This run uses the IHP SG13G2 PDK with a modified .lib file. The gates' delay, capacitance and power values were changed, so the results differ from those of the original IHP SG13G2. The other PDK files (.lef, .gds, wire RC) are unchanged.

`src/rtl/metav_fifo_pkg.sv`:
```
// Shared FIFO helpers: pointer width, occupancy encodings and the
// level-derived state summary used by the FIFO stages.
package metav_fifo_pkg;

  typedef enum logic [1:0] {
    ST_EMPTY,
    ST_PARTIAL,
    ST_FULL
  } fifo_state_e;

  localparam int LVL_EMPTY = 0;

  function automatic int ptr_w(input int y);
    return y + 1;
  endfunction

  function automatic int LVL_FULL(input int y);
    return 1 << y;
  endfunction

endpackage

```
`src/rtl/ansi_in_fifo_if.sv`:
```
// Producer/consumer bundle for the FIFO in front of the ansi stage.
interface ansi_in_fifo_if
  import metav_fifo_pkg::*;
#(
  parameter int X = 5,
  parameter int Y = X - 2
);

  logic                  flush;
  logic                  wr_valid;
  logic                  wr_ready;
  logic [X-1:0]          wr_data;
  logic                  rd_valid;
  logic                  rd_ready;
  logic [X-1:0]          d_in;
  logic [ptr_w(Y)-1:0]   level;

  modport master (
    output flush, wr_valid, wr_data, rd_ready,
    input  wr_ready, rd_valid, d_in, level
  );

  modport slave (
    input  flush, wr_valid, wr_data, rd_ready,
    output wr_ready, rd_valid, d_in, level
  );

endinterface

```
`src/rtl/ansi_in_fifo_mem.sv`:
```
// D x X storage array: one synchronous write port, one combinational read
// port. Kept separate so it can later be swapped for an inferred RAM.
module ansi_in_fifo_mem #(
  parameter int X = 5,
  parameter int Y = X - 2
) (
  input  logic         clk,
  input  logic         we,
  input  logic [Y-1:0] waddr,
  input  logic [X-1:0] wdata,
  input  logic [Y-1:0] raddr,
  output logic [X-1:0] rdata
);

  logic [X-1:0] mem [2**Y];

  always_ff @(posedge clk) begin
    if (we) begin
      mem[waddr] <= wdata;
    end
  end

  assign rdata = mem[raddr];

endmodule

```
`src/rtl/ansi_in_fifo.sv`:
```
// First-word-fall-through FIFO feeding ansi.d_in; pointers carry an extra
// wrap bit so full and empty are distinguished without a separate counter.
module ansi_in_fifo
  import metav_fifo_pkg::*;
#(
  parameter int X = 5,
  parameter int Y = X - 2
) (
  input  logic              clk,
  input  logic              rst,
  ansi_in_fifo_if.slave     bus
);

  localparam int            PW    = ptr_w(Y);
  localparam logic [PW-1:0] LVL_E = PW'(LVL_EMPTY);
  localparam logic [PW-1:0] LVL_F = PW'(LVL_FULL(Y));

  logic [PW-1:0] wr_ptr;
  logic [PW-1:0] rd_ptr;
  logic [PW-1:0] level;
  logic [X-1:0]  rdata;
  fifo_state_e   state;
  logic          can_wr;
  logic          can_rd;
  logic          push;
  logic          pop;
  logic          clear;

  assign level = wr_ptr - rd_ptr;

  always_comb begin
    state = ST_PARTIAL;
    if (level == LVL_E) begin
      state = ST_EMPTY;
    end else if (level == LVL_F) begin
      state = ST_FULL;
    end
  end

  // Handshake flags depend only on registered pointers, never on the
  // opposite side's request, so wr_ready stays independent of rd_ready.
  assign can_wr = (state != ST_FULL);
  assign can_rd = (state != ST_EMPTY);
  assign clear  = rst || bus.flush;
  assign push   = bus.wr_valid && can_wr && !clear;
  assign pop    = bus.rd_ready && can_rd && !clear;

  always_ff @(posedge clk) begin
    if (clear) begin
      wr_ptr <= '0;
      rd_ptr <= '0;
    end else begin
      if (push) begin
        wr_ptr <= wr_ptr + PW'(1);
      end
      if (pop) begin
        rd_ptr <= rd_ptr + PW'(1);
      end
    end
  end

  ansi_in_fifo_mem #(
    .X (X),
    .Y (Y)
  ) u_mem (
    .clk   (clk),
    .we    (push),
    .waddr (wr_ptr[Y-1:0]),
    .wdata (bus.wr_data),
    .raddr (rd_ptr[Y-1:0]),
    .rdata (rdata)
  );

  assign bus.wr_ready = can_wr;
  assign bus.rd_valid = can_rd;
  assign bus.d_in     = can_rd ? rdata : '0;
  assign bus.level    = level;

endmodule

```
`src/flat_wrapper.sv`:
```
// flat-port wrapper written by rule: the top's interface ports become plain ports
module ansi_in_fifo_flat import metav_fifo_pkg::*;
#(
  parameter int X = 5,
  parameter int Y = X - 2
)
  (clk, rst, bus_flush, bus_wr_valid, bus_wr_data, bus_rd_ready, bus_wr_ready, bus_rd_valid, bus_d_in, bus_level);
  ansi_in_fifo_if #(.X(X), .Y(Y)) bus_i ();
  input  logic clk;
  input  logic rst;
  input wire logic [$bits(bus_i.flush)-1:0] bus_flush;
  input wire logic [$bits(bus_i.wr_valid)-1:0] bus_wr_valid;
  input wire logic [$bits(bus_i.wr_data)-1:0] bus_wr_data;
  input wire logic [$bits(bus_i.rd_ready)-1:0] bus_rd_ready;
  output wire logic [$bits(bus_i.wr_ready)-1:0] bus_wr_ready;
  output wire logic [$bits(bus_i.rd_valid)-1:0] bus_rd_valid;
  output wire logic [$bits(bus_i.d_in)-1:0] bus_d_in;
  output wire logic [$bits(bus_i.level)-1:0] bus_level;
  assign bus_i.flush = bus_flush;
  assign bus_i.wr_valid = bus_wr_valid;
  assign bus_i.wr_data = bus_wr_data;
  assign bus_i.rd_ready = bus_rd_ready;
  assign bus_wr_ready = bus_i.wr_ready;
  assign bus_rd_valid = bus_i.rd_valid;
  assign bus_d_in = bus_i.d_in;
  assign bus_level = bus_i.level;
  ansi_in_fifo #(.X(X), .Y(Y)) u_core (.clk(clk), .rst(rst), .bus(bus_i));
endmodule
```
`config.mk`:
```
export PLATFORM = ihp-sg13g2
export DESIGN_NAME = ansi_in_fifo_flat
export DESIGN_NICKNAME = d
export VERILOG_FILES = /design/src/rtl/metav_fifo_pkg.sv /design/src/rtl/ansi_in_fifo_if.sv /design/src/rtl/ansi_in_fifo_mem.sv /design/src/rtl/ansi_in_fifo.sv /design/src/flat_wrapper.sv
export SDC_FILE = /design/constraint.sdc
export NUM_CORES = 1
export LEC_CHECK = 0
export BUFFER_PORTS_ARGS = -buffer_cell sg13g2_buf_4
export CAP_MARGIN = 20
export CORE_ASPECT_RATIO = 1.1
export CORE_MARGIN = 20
export CORE_UTILIZATION = 45
export DETAILED_ROUTE_END_ITERATION = 6
export GPL_ROUTABILITY_DRIVEN = 0
export LIB_FILES = /design/modified/sg13g2_stdcell_typ_1p20V_25C.lib
export PLACE_DENSITY_LB_ADDON = 0.12
export SYNTH_ARGS = -nofsm -noshare
export SYNTH_HDL_FRONTEND = slang
export SYNTH_SLANG_ARGS = --single-unit
```
`constraint.sdc`:
```
create_clock -name clk -period 2.5 [get_ports clk]
set_input_delay 0.5 -clock clk [delete_from_list [all_inputs] [get_ports clk]]
set_output_delay 0.5 -clock clk [all_outputs]
set_load 0.1 [all_outputs]
```
`ihp-sg13g2_excerpts/config.mk`:
```
# Some lines of ihp-sg13g2/config.mk
# The design's config.mk overrides what is set with ?=.
export DONT_USE_CELLS += \
sg13g2_lgcp_1 \
sg13g2_sighold \
sg13g2_slgcp_1 \
sg13g2_dfrbp_2
export IO_PLACER_V ?= Metal2
export IO_PLACER_H ?= Metal3
export CORE_MARGIN ?= 17.5
export PLACE_DENSITY ?= 0.65
export MIN_ROUTING_LAYER    ?= Metal2
export MAX_ROUTING_LAYER    ?= Metal5
```
`ihp-sg13g2_excerpts/tech.lef`:
```
# Some lines of ihp-sg13g2/lef/sg13g2_tech.lef
LAYER Metal1
  TYPE ROUTING ;
  DIRECTION HORIZONTAL ;
  PITCH 0.42 ;
  WIDTH 0.16 ;
END Metal1
LAYER Metal2
  TYPE ROUTING ;
  DIRECTION VERTICAL ;
  PITCH 0.48 ;
  WIDTH 0.20 ;
END Metal2
LAYER Metal3
  TYPE ROUTING ;
  DIRECTION HORIZONTAL ;
  PITCH 0.42 ;
  WIDTH 0.20 ;
END Metal3
LAYER Metal4
  TYPE ROUTING ;
  DIRECTION VERTICAL ;
  PITCH 0.48 ;
  WIDTH 0.20 ;
END Metal4
LAYER Metal5
  TYPE ROUTING ;
  DIRECTION HORIZONTAL ;
  PITCH 0.42 ;
  WIDTH 0.20 ;
END Metal5
# Some lines of ihp-sg13g2/lef/sg13g2_stdcell.lef
SITE CoreSite
  CLASS CORE ;
  SIZE 0.48 BY 3.78 ;
END CoreSite
```
`ihp-sg13g2_excerpts/setRC.tcl`:
```
# Some lines of ihp-sg13g2/setRC.tcl
# kohm/um and pF/um, for estimates until the routed wires are extracted.
set_layer_rc -layer Metal2 -resistance 2.53519E-03 -capacitance 1.69121E-04
set_layer_rc -layer Metal3 -resistance 1.54329E-03 -capacitance 1.82832E-04
set_layer_rc -layer Metal4 -resistance 6.31424E-04 -capacitance 1.66454E-04
set_layer_rc -layer Metal5 -resistance 6.84051E-04 -capacitance 8.57431E-05
set_wire_rc -signal -resistance 2.07259E-03 -capacitance 1.73072E-04
set_wire_rc -clock -resistance 2.48603E-03 -capacitance 1.44812E-04
```
`ihp-sg13g2_excerpts/modified/cells.lib`:
```
/* modified .lib (not the original values) */
/* Excerpt of the modified library that the flow read. It holds, for a selection of cell families,
   the type with the most instances after synthesis of the first run. Some cells of the worst setup
   path after layout of the first run are included. Some of that path's arcs have their delay table,
   with only the index points near the path's slews and loads. Where several tables fit an arc's
   edges, the slowest sets its delay; tables that set no delay on this path are left out. The other
   tables are samples, cut to their first index points. Other cells, attributes and tables are
   omitted. */
/* /design/modified/sg13g2_stdcell_typ_1p20V_25C.lib (modified) */
library (sg13g2_stdcell_typ_1p20V_25C) {
  delay_model : table_lookup;
  capacitive_load_unit (1,pf);
  leakage_power_unit : "1pW";
  time_unit : "1ns";
  voltage_unit : "1V";
  nom_voltage : 1.2;
  power_lut_template (POWER_7x7ds1) {
    variable_1 : input_transition_time;
    variable_2 : total_output_net_capacitance;
  }
  lu_table_template (TIMING_DELAY_7x7ds1) {
    variable_1 : input_net_transition;
    variable_2 : total_output_net_capacitance;
  }
  power_lut_template (passive_POWER_7x1ds1) {
    variable_1 : input_transition_time;
  }
  cell (sg13g2_a21oi_1) {
    area : 9.072;
    cell_leakage_power : 61.8176;
    pin (Y) {
      direction : "output";
      function : "!((A1*A2)+B1)";
      timing () {
        related_pin : "A2";
        timing_sense : negative_unate;
        timing_type : combinational;
        cell_fall (TIMING_DELAY_7x7ds1) {
          index_1 ("0.0186, 0.0966, 0.174");
          index_2 ("0.001, 0.0234, 0.039");
          values ( \
            "0.0371674, 0.117507, 0.171915", \
            "0.0616464, 0.149246, 0.204105", \
            "0.0777375, 0.176735, 0.233803" \
          );
        }
      }
      internal_power () {
        related_pin : "B1";
        rise_power (POWER_7x7ds1) {
          index_1 ("0.0186, 0.0966, 0.174");
          index_2 ("0.001, 0.0234");
          values ( \
            "0.00235911, 0.00282981", \
            "0.00229658, 0.00256801", \
            "0.00245858, 0.00248748" \
          );
        }
      }
    }
    pin (A1) {
      direction : "input";
      capacitance : 0.00277281;
      rise_capacitance : 0.00274705;
      fall_capacitance : 0.00279857;
    }
    pin (A2) {
      direction : "input";
      capacitance : 0.00280553;
      rise_capacitance : 0.00284815;
      fall_capacitance : 0.00276291;
    }
    pin (B1) {
      direction : "input";
      capacitance : 0.00264803;
      rise_capacitance : 0.0027129;
      fall_capacitance : 0.00258317;
    }
  }
  cell (sg13g2_and4_2) {
    area : 16.3296;
    cell_leakage_power : 127.539;
    pin (X) {
      direction : "output";
      function : "(A*B*C*D)";
      timing () {
        related_pin : "A";
        timing_sense : positive_unate;
        timing_type : combinational;
        cell_rise (TIMING_DELAY_7x7ds1) {
          index_1 ("0.0186, 0.0966");
          index_2 ("0.001, 0.0468");
          values ( \
            "0.112393, 0.191004", \
            "0.137639, 0.216421" \
          );
        }
      }
    }
    pin (A) {
      direction : "input";
      capacitance : 0.00223125;
      rise_capacitance : 0.00222305;
      fall_capacitance : 0.00223946;
    }
    pin (B) {
      direction : "input";
      capacitance : 0.00234303;
      rise_capacitance : 0.00237982;
      fall_capacitance : 0.00230624;
    }
    pin (C) {
      direction : "input";
      capacitance : 0.00234097;
      rise_capacitance : 0.00238646;
      fall_capacitance : 0.00229547;
    }
    pin (D) {
      direction : "input";
      capacitance : 0.00234727;
      rise_capacitance : 0.00240162;
      fall_capacitance : 0.00229293;
    }
  }
  cell (sg13g2_buf_1) {
    area : 7.2576;
    pin (X) {
      direction : "output";
      function : "A";
      timing () {
        related_pin : "A";
        timing_sense : positive_unate;
        timing_type : combinational;
        cell_rise (TIMING_DELAY_7x7ds1) {
          index_1 ("0.174, 0.3294");
          index_2 ("0.039, 0.0648");
          values ( \
            "0.197196, 0.263377", \
            "0.226491, 0.292373" \
          );
        }
      }
    }
    pin (A) {
      direction : "input";
      capacitance : 0.00285187;
      rise_capacitance : 0.00288884;
      fall_capacitance : 0.0028149;
    }
  }
  cell (sg13g2_buf_4) {
    area : 14.5152;
    pin (X) {
      direction : "output";
      function : "A";
      timing () {
        related_pin : "A";
        timing_sense : positive_unate;
        timing_type : combinational;
        cell_fall (TIMING_DELAY_7x7ds1) {
          index_1 ("0.0186, 0.0966");
          index_2 ("0.0936, 0.156, 0.2592");
          values ( \
            "0.116514, 0.149094, 0.202373", \
            "0.151851, 0.184575, 0.23778" \
          );
        }
      }
    }
    pin (A) {
      direction : "input";
      capacitance : 0.00466471;
      rise_capacitance : 0.00486259;
      fall_capacitance : 0.00446684;
    }
  }
  cell (sg13g2_buf_8) {
    area : 23.5872;
    cell_leakage_power : 644.202;
    pin (X) {
      direction : "output";
      function : "A";
    }
    pin (A) {
      direction : "input";
      capacitance : 0.0107929;
      rise_capacitance : 0.0109732;
      fall_capacitance : 0.0106126;
    }
  }
  cell (sg13g2_dfrbpq_1) {
    area : 48.9888;
    cell_leakage_power : 556.462;
    pin (Q) {
      direction : "output";
      function : "IQ";
      timing () {
        related_pin : "CLK";
        timing_sense : non_unate;
        timing_type : rising_edge;
        cell_rise (TIMING_DELAY_7x7ds1) {
          index_1 ("0.0186, 0.0966");
          index_2 ("0.0234, 0.039, 0.0648");
          values ( \
            "0.21934, 0.262223, 0.333375", \
            "0.257105, 0.300103, 0.3709" \
          );
        }
      }
    }
    pin (CLK) {
      direction : "input";
      capacitance : 0.00254811;
      rise_capacitance : 0.0027318;
      fall_capacitance : 0.00233379;
      internal_power () {
        rise_power (passive_POWER_7x1ds1) {
          index_1 ("0.0186, 0.0966");
          values ( \
            "0.0104945, 0.0101275" \
          );
        }
      }
    }
    pin (D) {
      direction : "input";
      capacitance : 0.00130605;
      rise_capacitance : 0.00129677;
      fall_capacitance : 0.00131534;
    }
    pin (RESET_B) {
      direction : "input";
      capacitance : 0.00467973;
      rise_capacitance : 0.00468886;
      fall_capacitance : 0.00467211;
    }
    ff (IQ,IQN) {
      clear : "RESET_B'";
      clocked_on : "CLK";
      next_state : "D";
    }
  }
  cell (sg13g2_inv_1) {
    area : 5.4432;
    cell_leakage_power : 59.853;
    pin (Y) {
      direction : "output";
      function : "!(A)";
      timing () {
        related_pin : "A";
        timing_sense : negative_unate;
        timing_type : combinational;
        cell_rise (TIMING_DELAY_7x7ds1) {
          index_1 ("0.0186, 0.0966");
          index_2 ("0.001, 0.0234");
          values ( \
            "0.0211816, 0.0874438", \
            "0.0410284, 0.1312" \
          );
        }
      }
    }
    pin (A) {
      direction : "input";
      capacitance : 0.00318287;
      rise_capacitance : 0.00324031;
      fall_capacitance : 0.00312544;
    }
  }
  cell (sg13g2_mux2_1) {
    area : 18.144;
    cell_leakage_power : 187.218;
    pin (X) {
      direction : "output";
      function : "(!S*A0)+(S*A1)";
      internal_power () {
        related_pin : "S";
        rise_power (POWER_7x7ds1) {
          index_1 ("0.0186, 0.0966");
          index_2 ("0.001, 0.0234");
          values ( \
            "0.012889, 0.0134295", \
            "0.0127593, 0.0132724" \
          );
        }
      }
    }
    pin (A0) {
      direction : "input";
      capacitance : 0.00244688;
      rise_capacitance : 0.00248425;
      fall_capacitance : 0.00240951;
    }
    pin (A1) {
      direction : "input";
      capacitance : 0.00253846;
      rise_capacitance : 0.00257567;
      fall_capacitance : 0.00250124;
    }
    pin (S) {
      direction : "input";
      capacitance : 0.00444427;
      rise_capacitance : 0.004485;
      fall_capacitance : 0.00440355;
    }
  }
  cell (sg13g2_mux4_1) {
    area : 38.1024;
    pin (X) {
      direction : "output";
      function : "(A0*(!S0*!S1))+(A1*(S0*!S1))+(A2*(!S0*S1))+(A3*(S0*S1))";
      timing () {
        related_pin : "S0";
        timing_sense : negative_unate;
        timing_type : combinational;
        when : "(A2 * !A3 * S1)";
        cell_fall (TIMING_DELAY_7x7ds1) {
          index_1 ("0.174, 0.3294, 0.6408");
          index_2 ("0.001, 0.0234");
          values ( \
            "0.259685, 0.3404", \
            "0.296848, 0.377372", \
            "0.352369, 0.433161" \
          );
        }
      }
    }
    pin (A0) {
      direction : "input";
      capacitance : 0.00244851;
      rise_capacitance : 0.00248677;
      fall_capacitance : 0.00241025;
    }
    pin (A1) {
      direction : "input";
      capacitance : 0.00242857;
      rise_capacitance : 0.00246448;
      fall_capacitance : 0.00239267;
    }
    pin (A2) {
      direction : "input";
      capacitance : 0.00244732;
      rise_capacitance : 0.00248406;
      fall_capacitance : 0.00241058;
    }
    pin (A3) {
      direction : "input";
      capacitance : 0.00250167;
      rise_capacitance : 0.00253738;
      fall_capacitance : 0.00246595;
    }
    pin (S0) {
      direction : "input";
      capacitance : 0.00725893;
      rise_capacitance : 0.00865098;
      fall_capacitance : 0.00586687;
    }
    pin (S1) {
      direction : "input";
      capacitance : 0.00441588;
      rise_capacitance : 0.0044645;
      fall_capacitance : 0.00436726;
    }
  }
  cell (sg13g2_nand2_1) {
    area : 7.2576;
    cell_leakage_power : 51.1847;
    pin (Y) {
      direction : "output";
      function : "!(A*B)";
    }
    pin (A) {
      direction : "input";
      capacitance : 0.00259734;
      rise_capacitance : 0.00263488;
      fall_capacitance : 0.0025598;
    }
    pin (B) {
      direction : "input";
      capacitance : 0.00268031;
      rise_capacitance : 0.00278643;
      fall_capacitance : 0.00257418;
    }
  }
  cell (sg13g2_nand2b_1) {
    area : 9.072;
    pin (Y) {
      direction : "output";
      function : "!(!A_N*B)";
      timing () {
        related_pin : "B";
        timing_sense : negative_unate;
        timing_type : combinational;
        cell_rise (TIMING_DELAY_7x7ds1) {
          index_1 ("0.0186, 0.0966");
          index_2 ("0.001, 0.0234, 0.039");
          values ( \
            "0.0211869, 0.0732946, 0.108468", \
            "0.0423948, 0.108401, 0.144448" \
          );
        }
      }
    }
    pin (A_N) {
      direction : "input";
      capacitance : 0.00201796;
      rise_capacitance : 0.00204489;
      fall_capacitance : 0.00199103;
    }
    pin (B) {
      direction : "input";
      capacitance : 0.00272283;
      rise_capacitance : 0.00282934;
      fall_capacitance : 0.00261634;
    }
  }
  cell (sg13g2_nor2_1) {
    area : 7.2576;
    cell_leakage_power : 51.4126;
    pin (Y) {
      direction : "output";
      function : "!(A+B)";
      timing () {
        related_pin : "A";
        timing_sense : negative_unate;
        timing_type : combinational;
        cell_rise (TIMING_DELAY_7x7ds1) {
          index_1 ("0.0186, 0.0966, 0.174");
          index_2 ("0.001, 0.0234, 0.039");
          values ( \
            "0.0239103, 0.0985627, 0.149737", \
            "0.037398, 0.116303, 0.167649", \
            "0.0447268, 0.131782, 0.183783" \
          );
        }
      }
    }
    pin (A) {
      direction : "input";
      capacitance : 0.0026758;
      rise_capacitance : 0.00265072;
      fall_capacitance : 0.00270088;
    }
    pin (B) {
      direction : "input";
      capacitance : 0.00256877;
      rise_capacitance : 0.00263364;
      fall_capacitance : 0.0025039;
    }
  }
  cell (sg13g2_o21ai_1) {
    area : 9.072;
    cell_leakage_power : 68.3856;
    pin (Y) {
      direction : "output";
      function : "!((A1+A2)*B1)";
      timing () {
        related_pin : "A1";
        timing_sense : negative_unate;
        timing_type : combinational;
        cell_rise (TIMING_DELAY_7x7ds1) {
          index_1 ("0.0186, 0.0966");
          index_2 ("0.001, 0.0234, 0.039");
          values ( \
            "0.0554784, 0.18561, 0.274717", \
            "0.0791391, 0.212507, 0.301848" \
          );
        }
      }
    }
    pin (A1) {
      direction : "input";
      capacitance : 0.00401214;
      rise_capacitance : 0.00412237;
      fall_capacitance : 0.00390191;
    }
    pin (A2) {
      direction : "input";
      capacitance : 0.00397531;
      rise_capacitance : 0.00419777;
      fall_capacitance : 0.00375286;
    }
    pin (B1) {
      direction : "input";
      capacitance : 0.00381946;
      rise_capacitance : 0.00392655;
      fall_capacitance : 0.00371237;
    }
  }
  cell (sg13g2_or3_1) {
    area : 12.7008;
    cell_leakage_power : 78.0307;
    pin (X) {
      direction : "output";
      function : "(A+B+C)";
      timing () {
        related_pin : "A";
        timing_sense : positive_unate;
        timing_type : combinational;
        cell_rise (TIMING_DELAY_7x7ds1) {
          index_1 ("0.0186, 0.0966, 0.174");
          index_2 ("0.001, 0.0234, 0.039");
          values ( \
            "0.0581008, 0.118977, 0.158316", \
            "0.0948978, 0.156129, 0.195432", \
            "0.119915, 0.182129, 0.221398" \
          );
        }
      }
    }
    pin (A) {
      direction : "input";
      capacitance : 0.00236075;
      rise_capacitance : 0.00237038;
      fall_capacitance : 0.00235113;
    }
    pin (B) {
      direction : "input";
      capacitance : 0.00230014;
      rise_capacitance : 0.00233359;
      fall_capacitance : 0.0022667;
    }
    pin (C) {
      direction : "input";
      capacitance : 0.0021868;
      rise_capacitance : 0.00227444;
      fall_capacitance : 0.00209917;
    }
  }
  cell (sg13g2_tiehi) {
    area : 7.2576;
    cell_leakage_power : 50.5175;
    pin (L_HI) {
      direction : "output";
      function : "1";
    }
  }
  cell (sg13g2_xnor2_1) {
    area : 14.5152;
    cell_leakage_power : 120.756;
    pin (Y) {
      direction : "output";
      function : "!(A^B)";
      timing () {
        related_pin : "A";
        timing_sense : non_unate;
        timing_type : combinational;
        cell_rise (TIMING_DELAY_7x7ds1) {
          index_1 ("0.0186, 0.0966");
          index_2 ("0.001, 0.0234, 0.039");
          values ( \
            "0.0451488, 0.154724, 0.229368", \
            "0.0680084, 0.181424, 0.25637" \
          );
        }
      }
    }
    pin (A) {
      direction : "input";
      capacitance : 0.00573423;
      rise_capacitance : 0.00576808;
      fall_capacitance : 0.00570037;
    }
    pin (B) {
      direction : "input";
      capacitance : 0.00519008;
      rise_capacitance : 0.0052118;
      fall_capacitance : 0.00516835;
    }
  }
}
```
# results with the modified .lib
Cells and area after synthesis of the first run, for the excerpt's cell types

Instances and area:

| library cell     | number | area (um2) |
|---|---|---|
| dfrbpq_1         | 51     | 2498.4 |
| mux2_1           | 41     | 743.9 |
| a21oi_1          | 14     | 127.0 |
| mux4_1           | 10     | 381.0 |
| nand2_1          | 9      | 65.3 |
| inv_1            | 8      | 43.5 |
| nand2b_1         | 7      | 63.5 |
| o21ai_1          | 7      | 63.5 |
| xnor2_1          | 5      | 72.6 |
| or3_1            | 4      | 50.8 |
| buf_8            | 3      | 70.8 |
| and4_2           | 3      | 49.0 |
| buf_4            | 3      | 43.5 |
| buf_1            | 3      | 21.8 |
| nor2_1           | 3      | 21.8 |
| tiehi            | 1      | 7.3 |
| other types (14) | 26     | 323.0 |
| all cells        | 198    | 4646.7 |

Cell delays on the worst setup path of the routed design of the first run

With extracted wires. A load is pins plus wire; the timer also models wire resistance, so a delay can differ from the table's value at that load.

Kind: flip-flop to output port
Launch clock arrival: 0.2144 ns

Arcs:

| library cell | timing arc | edges        | wire delay to the input (ns) | input slew (ns) | output load (pF) | arc delay (ns) | output arrival (ns) |
|---|---|---|---|---|---|---|---|
| dfrbpq_1     | CLK -> Q   | rise -> rise | 0.0000                       | 0.0410          | 0.0619           | 0.3356         | 0.5499 |
| buf_1        | A -> X     | rise -> rise | 0.0006                       | 0.2518          | 0.0527           | 0.2464         | 0.7969 |
| mux4_1       | S0 -> X    | rise -> fall | 0.0007                       | 0.2020          | 0.0043           | 0.2782         | 1.0758 |
| nand2b_1     | B -> Y     | fall -> rise | 0.0000                       | 0.0439          | 0.0037           | 0.0348         | 1.1106 |
| a21oi_1      | A2 -> Y    | rise -> fall | 0.0000                       | 0.0274          | 0.0052           | 0.0552         | 1.1659 |
| buf_4        | A -> X     | fall -> fall | 0.0000                       | 0.0436          | 0.1022           | 0.1313         | 1.2973 |

Arrival: 1.2988 ns
Data required time: 2.0000 ns
Slack: 0.7012 ns

# results with the modified .lib
==> results of run 1 <==
[cells in the final DEF (no fill, tap or decap), types with 8 or more instances in the layout]
cell,n
buf_1,12
buf_4,29
nand2_1,9
a21oi_1,14
tiehi,51
mux4_1,10
inv_1,8
dfrbpq_1,51
mux2_1,41
[kinds of logic after synthesis]
family                    Yosys count  share of synthesized area
and+or+nand+nor                    43                     0.0988
other                               1                    0.00156
AOI/OAI and AO/OA                  24                     0.0496
muxes                              51                      0.242
DFF                                51                      0.538
buffers and inverters              21                     0.0484
xor gates and xnor gates            7                     0.0219
[critical path, delay by kind of cell (launching register included)]
kind	cells	cell delay (ns)
buf+inv	2	0.38
flops	1	0.34
mux	1	0.28
compound gates	1	0.06
simple gates	1	0.03
[final timing paths]
path                            end  slack [ns]
max                     bus_d_in[3]        0.70
max reg2reg        u_core.wr_ptr[3]        0.99
min          u_core.u_mem.mem[1][3]        0.31
min reg2reg  u_core.u_mem.mem[1][3]        0.31
[power groups by stage]
stage               Combinational [W]  Sequential [W]  Clock, W
floorplan                    0.000129         0.00112         0
global placement             0.000164         0.00112         0
detailed placement           0.000165         0.00112         0
CTS                          0.000165         0.00111  0.000379
global route                 0.000176         0.00111  0.000411
finish                       0.000165         0.00111  0.000368
[flip-flops by register name, summed over array words and instances (netlist names), named ones only]
signal,count
u_core.u_mem.mem,40
u_core.rd_ptr,4
u_core.wr_ptr,4
[through the flow]
step	total power [W]	utilization	instance area (um^2)	hold WS, ns	setup WS, ns
detailed placement	0.00129	0.527	5190	0.305	0.933
floorplan	0.00125	-	5010	0.293	0.664
global placement	0.00129	0.527	5190	0.304	0.938
finish	0.00164	0.544	5350	0.314	0.701
global route	0.00170	0.544	5350	0.321	0.628
CTS	0.00165	0.544	5350	0.318	0.687
[layer usage]
layer | vias to the layer above | part of all wire | track usage
Metal4 | 0 | 0.0062 | 0
Metal1 | 872 | - | -
Metal3 | 6 | 0.44 | 0.0803
Metal2 | 641 | 0.55 | 0.130
Metal5 | - | 0 | 0
[layout make-up]
class	count	share of cell area
Sequential cell	51	0.467
Multi-Input combinational cell	125	0.358
Tie cell	51	0.0691
Timing Repair Buffer	27	0.0637
Clock buffer	14	0.0312
Inverter	9	0.0115
==> flow_metrics.env, run 1 <==
export IMPL_tightest_slew_ns=0.525
export IMPL_slew_violations=0
export IMPL_setup_tns_ns=0
export IMPL_grt_pass1_wl_mm=11.0
export IMPL_route_metal3_wl_mm=3.08
export IMPL_insertion_delay_ns=0.22
export IMPL_min_period_ns=1.80
export IMPL_cpPeakStageDelay_ns=0.34
export IMPL_min_path_cells=1
export IMPL_ios=21
export IMPL_synth_area_top_cells="dfrbpq_1 54%, mux2_1 16%, mux4_1 8.2%, a21oi_1 2.7%, xnor2_1 1.6%"
export IMPL_num_vias=1519
export IMPL_required_ns=2.00
export IMPL_finalClockSkew_ns=0.00463
export IMPL_viasPerCell=5.48
export IMPL_ys_ff_latch=51
export IMPL_ys_types=30
export IMPL_root_buffer="buf_4"
export IMPL_first_pass_iters=4
export IMPL_final_cells=277
export IMPL_wl_metal2_mm=3.84
export IMPL_grt_usage=0.0509
export IMPL_worst_r2r_path_depth=6
export IMPL_ys_flop_type="dfrbpq_1"
export IMPL_postRouteAntennaNets=0
export IMPL_synth_area_per_cell_um2=23.5
export IMPL_regArea_um2=2500
export IMPL_grt_setup_unrepaired="no"
export IMPL_grt_max_degree=9
export IMPL_die_w_um=137
export IMPL_antenna_found_initial=0
export IMPL_hold_class="register to register"
export IMPL_synth_common_cells="51 x dfrbpq_1, 41 x mux2_1, 14 x a21oi_1"
export IMPL_dpl_hpwl_mm=5.18
export IMPL_crit_type="register to output port"
export IMPL_yosysWarnings=1
export IMPL_cts_inserted_buffers=9
export IMPL_die_area_um2=20100
export IMPL_hold_viol_final=0
export IMPL_crit_chain="buf_1 > mux4_1 > nand2b_1 > a21oi_1 > buf_4"
export IMPL_min_from="u_core.u_mem.mem[1][3]"
export IMPL_fillCellCount=517
export IMPL_hold_buffers=0
export IMPL_synth_top_area_frac=0.538
export IMPL_finalSetupViolCount=0
export IMPL_nNetsFinal=284
export IMPL_combPwrFrac=0.100
export IMPL_period_share=0.720
export IMPL_overflow=0
export IMPL_power_leakage_nw=271
export IMPL_crit_arrival_ns=1.30
export IMPL_rows=27
export IMPL_critPathSlowestCell="dfrbpq_1"
export IMPL_cts_sinks=51
export IMPL_grt_pass1_vias=1654
export IMPL_antenna_cells=0
export IMPL_status="completed"
export IMPL_htree_levels=3
export IMPL_cts_resized=0
export IMPL_drv_fanout=0
export IMPL_cts_buffer_depth=2
export IMPL_dp_cells=263
export IMPL_n_tap_cell=0
export IMPL_path_clk_slew_ns=0.04
export IMPL_core_area_um2=9850
export IMPL_slew_headroom=0.791
export IMPL_area_delta_synth_final_pct=15.2
export IMPL_cts_tree="built"
export IMPL_clkPwrFrac=0.224
export IMPL_metal4_length_um=43
export IMPL_cap_violations=0
export IMPL_p_int_w=0.00138
export IMPL_drive_gt1_frac=0.126
export IMPL_die_y_um=147
export IMPL_yosysMostFrequentCell="dfrbpq_1"
export IMPL_start_kind="register"
export IMPL_r2r_start="u_core.rd_ptr[1]"
export IMPL_syn_area_um2=4650
export IMPL_multi_input_area_um2=1920
export IMPL_post_cts_setup_buffer_count=0
export IMPL_cp_max_fo=6
export IMPL_pwr_share_seq=0.675
export IMPL_vdd_drop_max_v=0.00235
export IMPL_swShare=0.156
export IMPL_fmax_mhz=556
export IMPL_worst_setup_path_end_kind="output port"
export IMPL_yosysSeqAreaShare=0.538
export IMPL_syn_inst=198
export IMPL_powerDensity_nw_per_um2=306
export IMPL_wl_per_cell_um=25.2
export IMPL_p_switching_w=0.000256
export IMPL_start_util=0.472
export IMPL_routed_wl_mm=6.97
export IMPL_synth_largest_area_cell="dfrbpq_1"
export IMPL_io_buffer_count=20
export IMPL_drtIter0Drc=76
export IMPL_drc=0
(Power assumes the default switching activity.)
==> run 2: changes to the inputs <==
==> constraint.sdc (replaced) <==
create_clock -name clk -period 1.5 [get_ports clk]
set_input_delay 0.3 -clock clk [delete_from_list [all_inputs] [get_ports clk]]
set_output_delay 0.3 -clock clk [all_outputs]
set_load 0.1 [all_outputs]
# results with the modified .lib
==> flow_metrics.env, run 2 (synthesis gave the netlist of run 1 again) <==
export IMPL_die_y_um=147
export IMPL_regMostFlops="u_core.u_mem.mem"
export IMPL_finalClockSkew_ns=0.00348
export IMPL_worst_setup_path_end_kind="output port"
export IMPL_metal4_length_um=180
export IMPL_hold_class="input pin to register"
export IMPL_tightest_slew_ns=0.357
export IMPL_nNetsFinal=293
export IMPL_final_common_cell="tiehi"
export IMPL_antenna_found_initial=0
export IMPL_cp_num_buf_inv=2
export IMPL_mostFrequentLayoutCells="51 x tiehi, 48 x dfrbpq_1, 41 x mux2_1"
export IMPL_crit_arrival_ns=1.11
export IMPL_cpPeakStageDelay_ns=0.25
export IMPL_wl_per_cell_um=25.6
export IMPL_num_vias=1618
export IMPL_area_delta_synth_final_pct=17.3
export IMPL_grt_pass1_vias=1714
export IMPL_cts_inserted_buffers=9
export IMPL_hold_viol_final=0
export IMPL_path_clk_slew_ns=0.05
export IMPL_period_share=0.939
export IMPL_drive_gt1_frac=0.150
export IMPL_viasPerCell=5.66
export IMPL_min_period_ns=1.41
export IMPL_root_buffer="buf_4"
export IMPL_cts_buffer_depth=2
export IMPL_fmax_mhz=710
export IMPL_status="completed"
export IMPL_antenna_cells=0
export IMPL_crit_family="buffers and inverters"
export IMPL_cap_violations=0
export IMPL_io_buffer_count=20
export IMPL_postRouteAntennaNets=0
export IMPL_grt_setup_unrepaired="no"
export IMPL_grt_usage=0.0528
export IMPL_wl_metal2_mm=3.87
export IMPL_drtIter0Drc=67
export IMPL_routed_wl_mm=7.33
export IMPL_finalSetupViolCount=0
export IMPL_drv_fanout=0
export IMPL_slew_headroom=0.858
export IMPL_rows=27
export IMPL_die_area_um2=20100
export IMPL_start_util=0.472
export IMPL_hold_buffers=0
export IMPL_crit_chain="buf_4 > mux4_1 > nand2_1 > a21oi_1 > buf_4"
export IMPL_power_w=0.00275
export IMPL_grt_max_degree=9
export IMPL_stdcell_area_um2=5450
export IMPL_power_leakage_nw=265
export IMPL_top_regs="u_core.u_mem.mem: 40 flops, u_core.rd_ptr: 4 flops, u_core.wr_ptr: 4 flops"
export IMPL_insertion_delay_ns=0.22
export IMPL_drc=0
export IMPL_dpl_hpwl_mm=5.40
export IMPL_fin_util=0.553
export IMPL_cp_max_fo=8
export IMPL_vdd_drop_max_v=0.00453
export IMPL_grt_pass1_wl_mm=11.5
export IMPL_die_w_um=137
export IMPL_required_ns=1.20
export IMPL_cts_sinks=51
export IMPL_powerDensity_nw_per_um2=505
export IMPL_slew_violations=0
export IMPL_overflow=0
export IMPL_n_tap_cell=0
export IMPL_core_area_um2=9850
export IMPL_ios=21
export IMPL_place_area_um2=5210
export IMPL_crit_type="register to output port"
export IMPL_route_metal3_wl_mm=3.28
export IMPL_cts_tree="built"
export IMPL_critPathSlowestCell="mux4_1"
export IMPL_largest_reg_flops=40
export IMPL_first_pass_iters=4
export IMPL_crit_top_cell="buf_4"
export IMPL_start_kind="register"
export IMPL_htree_levels=3
## run 2: cell types whose count changed in the layout (fill, tap and decap cells not counted), sizes merged
cell | before | now
buf | 41 | 50
## run 2: timing repair
item                                    4_1_cts  5_1_grt
setup buffers                                 0        7
gates resized for setup                       1        5
pin swaps                                     0        2
endpoints found under the setup margin        1        6
## run 2: layout make-up
type,count,area [um^2]
Tie cell,51,370
Fill cell,531,4400
Clock buffer,14,167
Timing Repair Buffer,36,423
Sequential cell,51,2500
Multi-Input combinational cell,125,1920
Inverter,9,61.7
## run 2: through the flow
step,std cells,hold slack (ns),worst slack (ns),TNS [ns]
floorplan,248,0.293,-0.119,-0.119
global placement,265,0.303,0.251,0
detailed placement,265,0.306,0.258,0
CTS,279,0.260,0.00991,0
global route,286,0.259,0.0156,0
finish,286,0.264,0.0919,0
## run 2: layer usage
metal   share of wire  track usage  vias up
Metal2           0.53        0.134      699
Metal1              -            -      898
Metal5              0            0        -
Metal4          0.025            0        0
Metal3           0.45       0.0838       21
## run 2: power by group
group          total (W)  internal [W]  switching (W)
logic           0.000282      0.000160       0.000122
clock network   0.000623      0.000326       0.000297
registers        0.00185       0.00183      0.0000205
## run 2: worst paths after layout
path	startpoint	endpoint	slack [ns]	cells past startpoint
worst max-delay path	register	bus_d_in[3]	0.09	5
worst min register to register	u_core.u_mem.mem[1][4]	u_core.u_mem.mem[1][4]	0.32	1
worst min-delay path	bus_wr_valid	u_core.wr_ptr[0]	0.26	3
worst max register to register	u_core.rd_ptr[3]	u_core.u_mem.mem[3][4]	0.28	5
## run 2: worst register-to-register path, stage delays in order, from the launching register on
cell	delay, ns
dfrbpq_1	0.23
xor2_1	0.15
and4_2	0.21
buf_1	0.10
or4_1	0.21
mux2_1	0.21
